### src/rtl/axis_chk_pkg.sv
// Shared definitions for the AXI-Stream sequence checker: FSM encoding and
// the LFSR constants used for ready throttling.
package axis_chk_pkg;

  typedef enum logic [1:0] {
    IDLE = 2'd0,
    RUN  = 2'd1,
    DONE = 2'd2
  } state_e;

  localparam logic [15:0] LFSR_MASK         = 16'hB400;
  localparam logic [15:0] LFSR_DEFAULT_SEED = 16'hACE1;

  // One right-shift Galois step for x^16+x^14+x^13+x^11+1.
  function automatic logic [15:0] lfsr_step(input logic [15:0] q);
    return (q >> 1) ^ (q[0] ? LFSR_MASK : 16'h0000);
  endfunction

endpackage

### src/rtl/lfsr16.sv
// 16-bit Galois LFSR with load and enable; a zero seed would lock the
// register at zero, so it is replaced by the default seed.
module lfsr16
  import axis_chk_pkg::*;
(
  input  logic        aclk,
  input  logic        aresetn,
  input  logic        load,
  input  logic [15:0] seed,
  input  logic        en,
  output logic [15:0] q
);

  logic [15:0] r_q;

  always_ff @(posedge aclk) begin
    if (!aresetn) begin
      r_q <= LFSR_DEFAULT_SEED;
    end else if (load) begin
      r_q <= (seed == 16'h0000) ? LFSR_DEFAULT_SEED : seed;
    end else if (en) begin
      r_q <= lfsr_step(r_q);
    end
  end

  assign q = r_q;

endmodule

### config.mk
export PLATFORM = asap7
export DESIGN_NAME = lfsr16
export DESIGN_NICKNAME = d
export VERILOG_FILES = /design/src/rtl/axis_chk_pkg.sv /design/src/rtl/lfsr16.sv
export SDC_FILE = /design/constraint.sdc
export NUM_CORES = 1
export LEC_CHECK = 0
export ABC_AREA = 0
export BUFFER_PORTS_ARGS = -buffer_cell BUFx2_ASAP7_75t_R
export CELL_PAD_IN_SITES_DETAIL_PLACEMENT = 0
export CELL_PAD_IN_SITES_GLOBAL_PLACEMENT = 1
export CORE_MARGIN = 1.2
export CORE_UTILIZATION = 41
export CORNER = BC
export DETAILED_ROUTE_END_ITERATION = 7
export GPL_ROUTABILITY_DRIVEN = 0
export PLACE_DENSITY = 0.88
export SYNTH_ARGS = -nofsm -noshare
export SYNTH_HDL_FRONTEND = slang
export SYNTH_SLANG_ARGS = --single-unit
### constraint.sdc
# times in ps, capacitances in fF
create_clock -name aclk -period 280 [get_ports aclk]
set_clock_uncertainty 5 [all_clocks]
set_input_delay 56 -clock aclk [delete_from_list [all_inputs] [get_ports aclk]]
set_output_delay 56 -clock aclk [all_outputs]
set_load 5 [all_outputs]
Word level (Yosys, flattened, before mapping). Cells that the tools add are included.

Input port bits: 20. Register bits: 16.

Muxes and demuxes: 4. Reduce and logical (&&, ||, !) cells: 2. Bitwise logic cells: 1.

Operator list (number): 2-to-1 mux 16 bit (4); logical NOT 16 bit (1); bitwise XOR 15 x 16 -> 16 bit (1); nonzero test 2 bit (1).

Longest topological paths before layout. Gate-level depths: netlist of run 1.

Depth in word-level cells: 4. Depth in mapped cells: 6. Gate-level depth less buffers: 4.

Least setup slack after synthesis of run 1. OpenSTA, ideal clock, no wires.

Path type: input to register. Start point: in seed[6]. End point: reg r_q[10], in the netlist q[10]. Arrival: 161.1 ps. Setup slack: 99.4 ps. Stages on the path: 5. Cell sequence: OR4x1 > OR5x1 > OR3x1 > BUFx6f > AOI22x1.

Word-level cells in the longest chain between the ends: 3.

RTL lines: start: declaration (RTL line lfsr16.sv:9) `input logic [15:0] seed,`; logical NOT 16 bit (RTL line lfsr16.sv:20) `r_q <= (seed == 16'h0000) ? LFSR_DEFAULT_SEED : seed;`; 2-to-1 mux 16 bit (RTL line lfsr16.sv:20); 2-to-1 mux 16 bit (RTL line lfsr16.sv:19) `end else if (load) begin`; end signal: assignment (RTL line lfsr16.sv:20); end signal: assignment (RTL line lfsr16.sv:22) `r_q <= lfsr_step(r_q);`; end: declaration (RTL line lfsr16.sv:14) `logic [15:0] r_q;`.

No other way between the ends. A chain may end at the register's enable or synchronous reset.

Worst setup path in the final report of run 1.
Start point: reg r_q[0], in the netlist q[0]. End point: out q[0].

RTL lines: end: declaration (RTL line lfsr16.sv:11) `output logic [15:0] q`.

No word-level cell between the ends.

==> results.cfg, run 1 <==
[setup_path]
slowest_delay_ps = 56
cp_num_buf_inv = 2
slowest_stage = DFFHQNx1
critPathRequiredTime_ps = 219
cpLargestDelayFamily = flip-flops
crit_chain = INVx1 > BUFx2
cp-end-kind = output pin
critPathArrivalTime_ps = 118
crit_path_start_kind = flip-flop
critPathKind = flip-flop to output pin
crit_fanout = 6

[timing]
finalHoldViolations = 0
maxSlewViolCount = 0
fmax_mhz = 5580
rsz0062_at_grt = false
fin_crit_ps = 179
fin_tns_setup_ps = 0
worst_pin_slew_ps = 70.6
relSlewSlack = 0.779
post-route-period-util = 0.640
finalSetupViolations = 0
layout_setup_ws_ps = 101

[routing]
first_pass_iters = 2
postRouteAntennaNets = 0
drtIter0Drc = 58
drc = 0
avgViaCountPerCell = 5.85
wl_um = 307
num_vias = 1153
wire_per_inst_um = 1.56

[flow_run]
maxCapViolCount = 0

[place]
pre_cts_slack_ps = 71.3
post-place-cells = 193
dp_hpwl_um = 235
port_buffers = 35

[logic_synthesis]
synthesis.nets = 144
avgSynthCellArea_um2 = 0.113
yosys_warnings = 1
yosysSeqAreaShare = 0.333
mappedNetlistArea_um2 = 14.0
ys_types = 18
syn_inst = 124
synth.ff_latch_count = 16

[power_and_ir_drop]
p_total_mw = 0.221
swShare = 0.319
vdd_drop_max_mv = 6.22
p_leak_nw = 10.5
seq_power_share = 0.449
power_switching_mw = 0.0704
p_comb_frac = 0.312
power_density_mw_per_mm2 = 12600
intPower_mw = 0.150
p_clk_frac = 0.240

[clock_tree]
htree_levels = 1
clk_latency_ps = 33
clk_path_buf_depth = 2
cts_tree = built
root_buffer = BUFx2
cts_resized = 0
numCtsBuffers = 3
postCtsHoldBufs = 0
clkTransAtPathRegs_ps = 22
cts_setup_buffers = 0
clock_sinks = 16

[worst_hold_path]
worstHoldPathType = input port to flip-flop

[cells_and_area]
diodes = 0
fill_cells = 196
final_cell_mix = BUFx2, INVx1, DFFHQNx1
multi_input_area_um2 = 7.52
largest_reg_flops = 16
final-seq-area_um2 = 4.67
layout.nets = 176
finalCoreUtilization = 0.532
final_common_cell = BUFx2
fin_cells = 197
area_growth_pct = 24.6
drive_above_1_share = 0.465

[global_routing]
grt_pass1_vias = 1165
overflow = 0
grt_max_degree = 23
gr-usage-all-layers = 0.0574
grt_pass1_wl_um = 496

[floorplanning]
dieArea_um2 = 67.9
die_y_um = 8.24
core-area_um2 = 32.8
num_io_pins = 36
rows = 21
die_w_um = 8.24
start_util = 0.427

[status]
outcome = completed
cell type report:
| class | count | area share |
|---|---|---|
| well taps | 42 | 0.0702 |
| flip-flops and latches | 16 | 0.268 |
| inverters | 26 | 0.0652 |
| repair buffers | 35 | 0.146 |
| clock buffers | 4 | 0.0192 |
| multi-input cells | 74 | 0.431 |
routing by layer:
layer | GRT usage | up-vias | wire [um]
M1 | - | 470 | -
M2 | 0.113 | 592 | 113
M3 | 0.117 | 69 | 143
M4 | 0.0219 | 22 | 30
M5 | 0.0297 | 0 | 20
M6 | 0 | 0 | 0
M7 | 0 | - | 0
through the flow:
step / hold slack (ps) / area, um2
after floorplan: 44.4 / 14.0
after global placement: 46.7 / 17.1
after detailed placement: 46.9 / 17.1
after CTS: 39.9 / 17.4
after global routing: 39.6 / 17.4
final: 39.7 / 17.4
power by group through the flow:
stage	clock network, mW	logic, mW	registers, mW
floorplan	0	0.0528	0.101
detailed placement	0	0.0688	0.102
global route	0.0559	0.0718	0.0995
global placement	0	0.0688	0.102
CTS	0.0528	0.0691	0.0991
finish	0.0529	0.0687	0.0989
worst reg2reg max path: cells and delay by family, from the launching register on:
kind	cells	stage delay, ps
AO/OA/AOI/OAI	2	28
XOR/XNOR	1	30
flip-flops	1	56
AND/OR/NAND/NOR	1	14
final timing paths:
check	from	end	slack, ps	depth (start not counted)
setup / recovery	q[0]	q[0]	101	2
hold / removal	seed[12]	q[12]	40	3
setup reg to reg	q[0]	q[10]	136	4
hold reg to reg	q[8]	q[7]	47	2
kinds of logic after synthesis:
family / synth area share
xor gates and xnor gates: 0.0344
DFF: 0.333
and+or+nand+nor: 0.218
AOI/OAI and AO/OA: 0.285
buffers and inverters: 0.129
synth_stat cells, drive strengths merged:
master   n  area share
DFFHQN  16        0.33
BUF      8       0.048
XNOR2    3       0.034
OR4      3       0.022
OR2      1      0.0063
OR3      1      0.0063
AOI22    3       0.031
AND3     9       0.056
NAND2    8       0.050
OR5      1      0.0083
INV     26       0.081
OA211   12        0.10
OA21     6       0.044
AOI21    5       0.042
AND2    11       0.069
AO21    11       0.069
(Power assumes the default switching activity.)
==> run 2: changes to the inputs <==
--- a/config.mk
+++ b/config.mk
@@ -5,16 +5,16 @@
 export SDC_FILE = /design/constraint.sdc
 export NUM_CORES = 1
 export LEC_CHECK = 0
-export ABC_AREA = 0
+export ABC_AREA = 1
 export BUFFER_PORTS_ARGS = -buffer_cell BUFx2_ASAP7_75t_R
 export CELL_PAD_IN_SITES_DETAIL_PLACEMENT = 0
 export CELL_PAD_IN_SITES_GLOBAL_PLACEMENT = 1
 export CORE_MARGIN = 1.2
-export CORE_UTILIZATION = 41
+export CORE_UTILIZATION = 35
 export CORNER = BC
 export DETAILED_ROUTE_END_ITERATION = 7
 export GPL_ROUTABILITY_DRIVEN = 0
-export PLACE_DENSITY = 0.88
+export PLACE_DENSITY = 0.78
 export SYNTH_ARGS = -nofsm -noshare
 export SYNTH_HDL_FRONTEND = slang
 export SYNTH_SLANG_ARGS = --single-unit
==> constraint.sdc (replaced) <==
# times in ps, capacitances in fF
create_clock -name aclk -period 160 [get_ports aclk]
set_clock_uncertainty 5 [all_clocks]
set_input_delay 32 -clock aclk [delete_from_list [all_inputs] [get_ports aclk]]
set_output_delay 32 -clock aclk [all_outputs]
set_load 5 [all_outputs]
==> run 2 against run 1 <==
Compared with the run above:
- die area rose by 18%
- register-to-register slack got worse by 100 ps
- total power rose by 77%
- via count fell by 2.4%
- sequential power rose by 74%
- largest cell class unchanged
- cell area rose by 8.3%
- first-iteration DRC count fell by 90%
- highest routed layer unchanged
- synthesized cell count rose by 1.6%
- flip-flop and latch count did not move
==> results.cfg, run 2 <==
[setup_path]
critPathRequiredTime_ps = 123
cp-end-kind = output pin
critPathKind = flip-flop to output pin
r2r_start = q[0]
cpLargestDelayFamily = flip-flops
endpoint = q[0]
ff2ff_path_depth = 3
slowest_delay_ps = 55
critical_path.startpoint = q[0]
timing.rr.end = q[12]
worst-path-stages = 2
critPathArrivalTime_ps = 118
reg2reg_slack_ps = 36
crit_fanout = 6
crit_path_start_kind = flip-flop
slowest_stage = DFFHQNx2
crit_chain = INVx1 > BUFx2
cp_num_buf_inv = 2

[logic_synthesis]
ys_top_cells_by_count = INVx1, DFFHQNx1, AOI21x1
synth_top_area_cell = DFFHQNx1
ys_types = 20
avgSynthCellArea_um2 = 0.119
synth_top_area_frac = 0.311
synth-async-reset-ratio = 0
yosys_warnings = 1
synthTopCellsByArea = DFFHQNx1, AOI21x1, OA21x2
mappedNetlistArea_um2 = 15.0
synthesis.nets = 146
synth_ff_type = DFFHQNx1
synth.ff_latch_count = 16
syn_inst = 126
synth.most_common_cell = INVx1
yosysSeqAreaShare = 0.311

[routing]
wire_per_inst_um = 1.50
routed-wl-m4_um = 36
postRouteAntennaNets = 0
num_vias = 1125
avgViaCountPerCell = 5.41
drc = 0
wl_m2_um = 129
drtIter0Drc = 6
first_pass_iters = 2
wl_um = 313
wl_m3_um = 132

[power_and_ir_drop]
p_clk_frac = 0.236
power_switching_mw = 0.131
seq_power_share = 0.441
swShare = 0.336
power_density_mw_per_mm2 = 20700
intPower_mw = 0.259
p_comb_frac = 0.323
p_leak_nw = 10.3
vdd_drop_max_mv = 4.91

[floorplanning]
start_util = 0.373
core-area_um2 = 40.2
die_y_um = 8.95
dieArea_um2 = 80.0
rows = 23
num_io_pins = 36
die_w_um = 8.95

[timing]
fmax_mhz = 6440
finalSetupViolations = 0
post-route-period-util = 0.970
worst_pin_slew_ps = 63.1
layout_setup_ws_ps = 4.83
fin_tns_setup_ps = 0
maxSlewViolCount = 0
fin_crit_ps = 155
relSlewSlack = 0.803
finalHoldViolations = 0
rsz0062_at_grt = false

[global_routing]
grt_pass1_vias = 1167
gr-usage-all-layers = 0.0518
overflow = 0
use_m4 = 0.0276
grt_busiest_layer = M2
grt_pass1_wl_um = 527
m2_usage = 0.113
globalRoutem3Util = 0.0944
grt_max_degree = 21

[cells_and_area]
finalCoreUtilization = 0.469
layout.nets = 183
drive_above_1_share = 0.426
diodes = 0
final_common_cell = BUFx2
area_growth_pct = 25.8
fin_cells = 208
largest_reg_flops = 16
final_cell_mix = BUFx2, INVx1, DFFHQNx1
final_area_um2 = 18.9

[place]
port_buffers = 35
pre_cts_slack_ps = 12.9
dp_hpwl_um = 257
post-place-cells = 204
dpl_cell_area_um2 = 18.5

[flow_run]
maxCapViolCount = 0

[status]
outcome = completed

[clock_tree]
postCtsHoldBufs = 0
numCtsBuffers = 3
htree_levels = 1
clk_latency_ps = 33
clkTransAtPathRegs_ps = 22
clk_path_buf_depth = 2
cts_setup_buffers = 0
clock_sinks = 16
root_buffer = BUFx2
cts_tree = built

[worst_hold_path]
worstHoldPathType = input port to flip-flop
-- run 2: cell count changes after synthesis, sizes merged, moves of 5 or more --
cell	change
OA21	+5
OR2	+6
OAI21	+9
AND3	-6
NOR2	+13
AOI21	+8
AND2	-10
OA211	-12
-- run 2: cell families after synthesis --
group           count (synthesis)  share of synthesized area
flops                          16                      0.311
xor+xnor                        3                     0.0321
buf+inv                        27                      0.102
compound gates                 49                      0.362
simple gates                   31                      0.192
-- run 2: how the worst min path moves through the flow --
| stage | from | to | slack (ps) | cells after the start |
|---|---|---|---|---|
| floorplan | seed[11] | q[11] | 29 | 2 |
| global placement | q[2] | q[1] | 40 | 2 |
| detailed placement | q[2] | q[1] | 41 | 2 |
| CTS | seed[11] | q[11] | 7 | 3 |
| global route | seed[11] | q[11] | 6 | 3 |
| finish | seed[11] | q[11] | 7 | 3 |
-- run 2: cell type report --
type	count	area, um2
sequential	16	4.68
timing repair buffer	37	2.73
tap	46	1.34
fill	234	21.4
inverter	22	0.991
multi-input combinational	83	8.81
clock buffer	4	0.335
-- run 2: metrics by stage --
step	power (mW)	hold slack [ps]
after floorplan	0.272	28.6
after global placement	0.304	40.1
after detailed placement	0.305	40.7
after CTS	0.393	6.67
after global routing	0.404	5.73
final	0.390	7.14
-- run 2: worst reg2reg max path, stage delays in order (launching register included) --
cell and delay, ps:
DFFHQNx2 55, XOR2x2 30, AND2x2 14, OA21x2 14
-- run 2: metal layers --
layer  vias up  part of all wire
M7           -                 0
M6           0                 0
M5           0             0.048
M4          19              0.12
M3          67              0.42
M2         558              0.41
M1         481                 -
-- run 2: power by group through the flow --
stage	registers [mW]	logic [mW]	clock network [mW]
5_1_grt	0.173	0.133	0.0981
6_report	0.172	0.126	0.0921
4_1_cts	0.172	0.128	0.0933
2_1_floorplan	0.176	0.0961	0
3_3_place_gp	0.177	0.127	0
3_5_place_dp	0.177	0.127	0
-- run 2: timing repair --
action,4_1_cts,5_1_grt
endpoints found under the setup margin,0,1
hold endpoints to repair,0,0
gates resized for setup,0,1
==> run 3: changes to the inputs <==
--- a/config.mk
+++ b/config.mk
@@ -7,14 +7,12 @@
 export LEC_CHECK = 0
 export ABC_AREA = 1
 export BUFFER_PORTS_ARGS = -buffer_cell BUFx2_ASAP7_75t_R
-export CELL_PAD_IN_SITES_DETAIL_PLACEMENT = 0
-export CELL_PAD_IN_SITES_GLOBAL_PLACEMENT = 1
 export CORE_MARGIN = 1.2
-export CORE_UTILIZATION = 35
+export CORE_UTILIZATION = 45
 export CORNER = BC
 export DETAILED_ROUTE_END_ITERATION = 7
 export GPL_ROUTABILITY_DRIVEN = 0
-export PLACE_DENSITY = 0.78
+export PLACE_DENSITY = 0.77
 export SYNTH_ARGS = -nofsm -noshare
 export SYNTH_HDL_FRONTEND = slang
 export SYNTH_SLANG_ARGS = --single-unit
==> run 3 against run 2 <==
Compared with the run above:
- non-clock buffer count unchanged
- flip-flop and latch count unchanged
- worst setup slack worse by 1.2 ps
- sequential power hardly changed
- via count shrank 0.71%
- critical path depth unchanged
- final cell count shrank 2.9%
- highest routed layer unchanged
- largest power group unchanged
- global-route usage increased by 0.70 points
- combinational power barely moved
- cell area shrank 1.0%
- wire length down 4.2%
- clock power is essentially flat
==> results.cfg, run 3 (synthesized netlist as in run 2, its figures left out) <==
[status]
outcome = completed

[clock_tree]
htree_levels = 1
clk_latency_ps = 33
numCtsBuffers = 3
cts_setup_buffers = 0
clock_sinks = 16
cts_tree = built
postCtsHoldBufs = 0
root_buffer = BUFx2
clkTransAtPathRegs_ps = 23
cts_resized = 0
clk_path_buf_depth = 2

[routing]
drtIter0Drc = 20
wire_per_inst_um = 1.49
postRouteAntennaNets = 0
first_pass_iters = 2
wl_um = 300
drc = 0
avgViaCountPerCell = 5.53
routed-wl-m4_um = 32
wl_m2_um = 115
num_vias = 1117
wl_m3_um = 135

[setup_path]
critPathArrivalTime_ps = 119
cp-end-kind = output pin
ff2ff_path_depth = 3
crit_path_start_kind = flip-flop
critPathRequiredTime_ps = 123
crit_fanout = 6
critPathKind = flip-flop to output pin

[flow_run]
maxCapViolCount = 0

[floorplanning]
core-area_um2 = 30.9
die_w_um = 8.17
rows = 20
dieArea_um2 = 66.8
die_y_um = 8.17
start_util = 0.485
num_io_pins = 36

[power_and_ir_drop]
vdd_drop_max_mv = 11.2
power_density_mw_per_mm2 = 20800
p_leak_nw = 10.2

[global_routing]
grt_max_degree = 21
gr-usage-all-layers = 0.0588
grt_pass1_vias = 1227
grt_pass1_wl_um = 514
overflow = 0

[worst_hold_path]
hold_depth = 3
worstHoldPathType = input port to flip-flop

[timing]
rsz0062_at_grt = false
worst_pin_slew_ps = 62.7
fin_crit_ps = 156
post-route-period-util = 0.977
finalSetupViolations = 0
layout_setup_ws_ps = 3.67
finalHoldViolations = 0
fin_tns_setup_ps = 0
maxSlewViolCount = 0
relSlewSlack = 0.804
fmax_mhz = 6400

[place]
dp_hpwl_um = 252
pre_cts_slack_ps = 15.0
port_buffers = 35
post-place-cells = 198

[cells_and_area]
layout.nets = 183
final_common_cell = BUFx2
largest_reg_flops = 16
drive_above_1_share = 0.420
final_cell_mix = BUFx2, INVx1, DFFHQNx1
multi_input_area_um2 = 8.81
diodes = 0
area_growth_pct = 24.6
fill_cells = 194
fin_cells = 202
final-seq-area_um2 = 4.67
[run 3: cell types whose count changed in the layout (fill, tap and decap cells not counted)]
cell | before | now
DFFHQNx1 | 15 | 16
DFFHQNx2 | 1 | 0
[run 3: power by group]
| part | leakage (nW) | internal (mW) | switching [mW] |
|---|---|---|---|
| logic | 7.63 | 0.0556 | 0.0702 |
| registers | 2.39 | 0.163 | 0.00907 |
| clock network | 0.217 | 0.0404 | 0.0515 |
[run 3: path summary, 6_finish.rpt]
check	startpoint	endpoint	slack [ps]
worst max-delay path	q[0]	q[0]	4
worst min-delay path	seed[11]	q[11]	6
worst max register to register	q[0]	q[12]	33
worst min register to register	q[2]	q[1]	41
[run 3: through the flow]
stage	util	power, mW	hold slack (ps)	cell area (um2)
after floorplan	-	0.272	28.6	15.0
after global placement	0.594	0.303	40.1	18.4
after detailed placement	0.594	0.304	40.8	18.4
after CTS	0.605	0.391	6.32	18.7
after global routing	0.605	0.402	6.35	18.7
final	0.605	0.390	6.27	18.7
[run 3: critical path, stage by stage, from the launching register on]
cell and delay, ps:
DFFHQNx1 55, INVx1 11, BUFx2 20
[run 3: metal layers]
metal | track usage | part of all wire
M3 | 0.111 | 0.45
M7 | 0 | 0
M2 | 0.125 | 0.38
M6 | 0 | 0
M5 | 0.0248 | 0.053
M4 | 0.0289 | 0.11
[run 3: layout make-up]
cell class	instances	area share
clock buffer	4	0.0179
inverter	22	0.0530
tap	40	0.0624
timing repair buffer	37	0.146
sequential	16	0.250
multi-input combinational	83	0.471
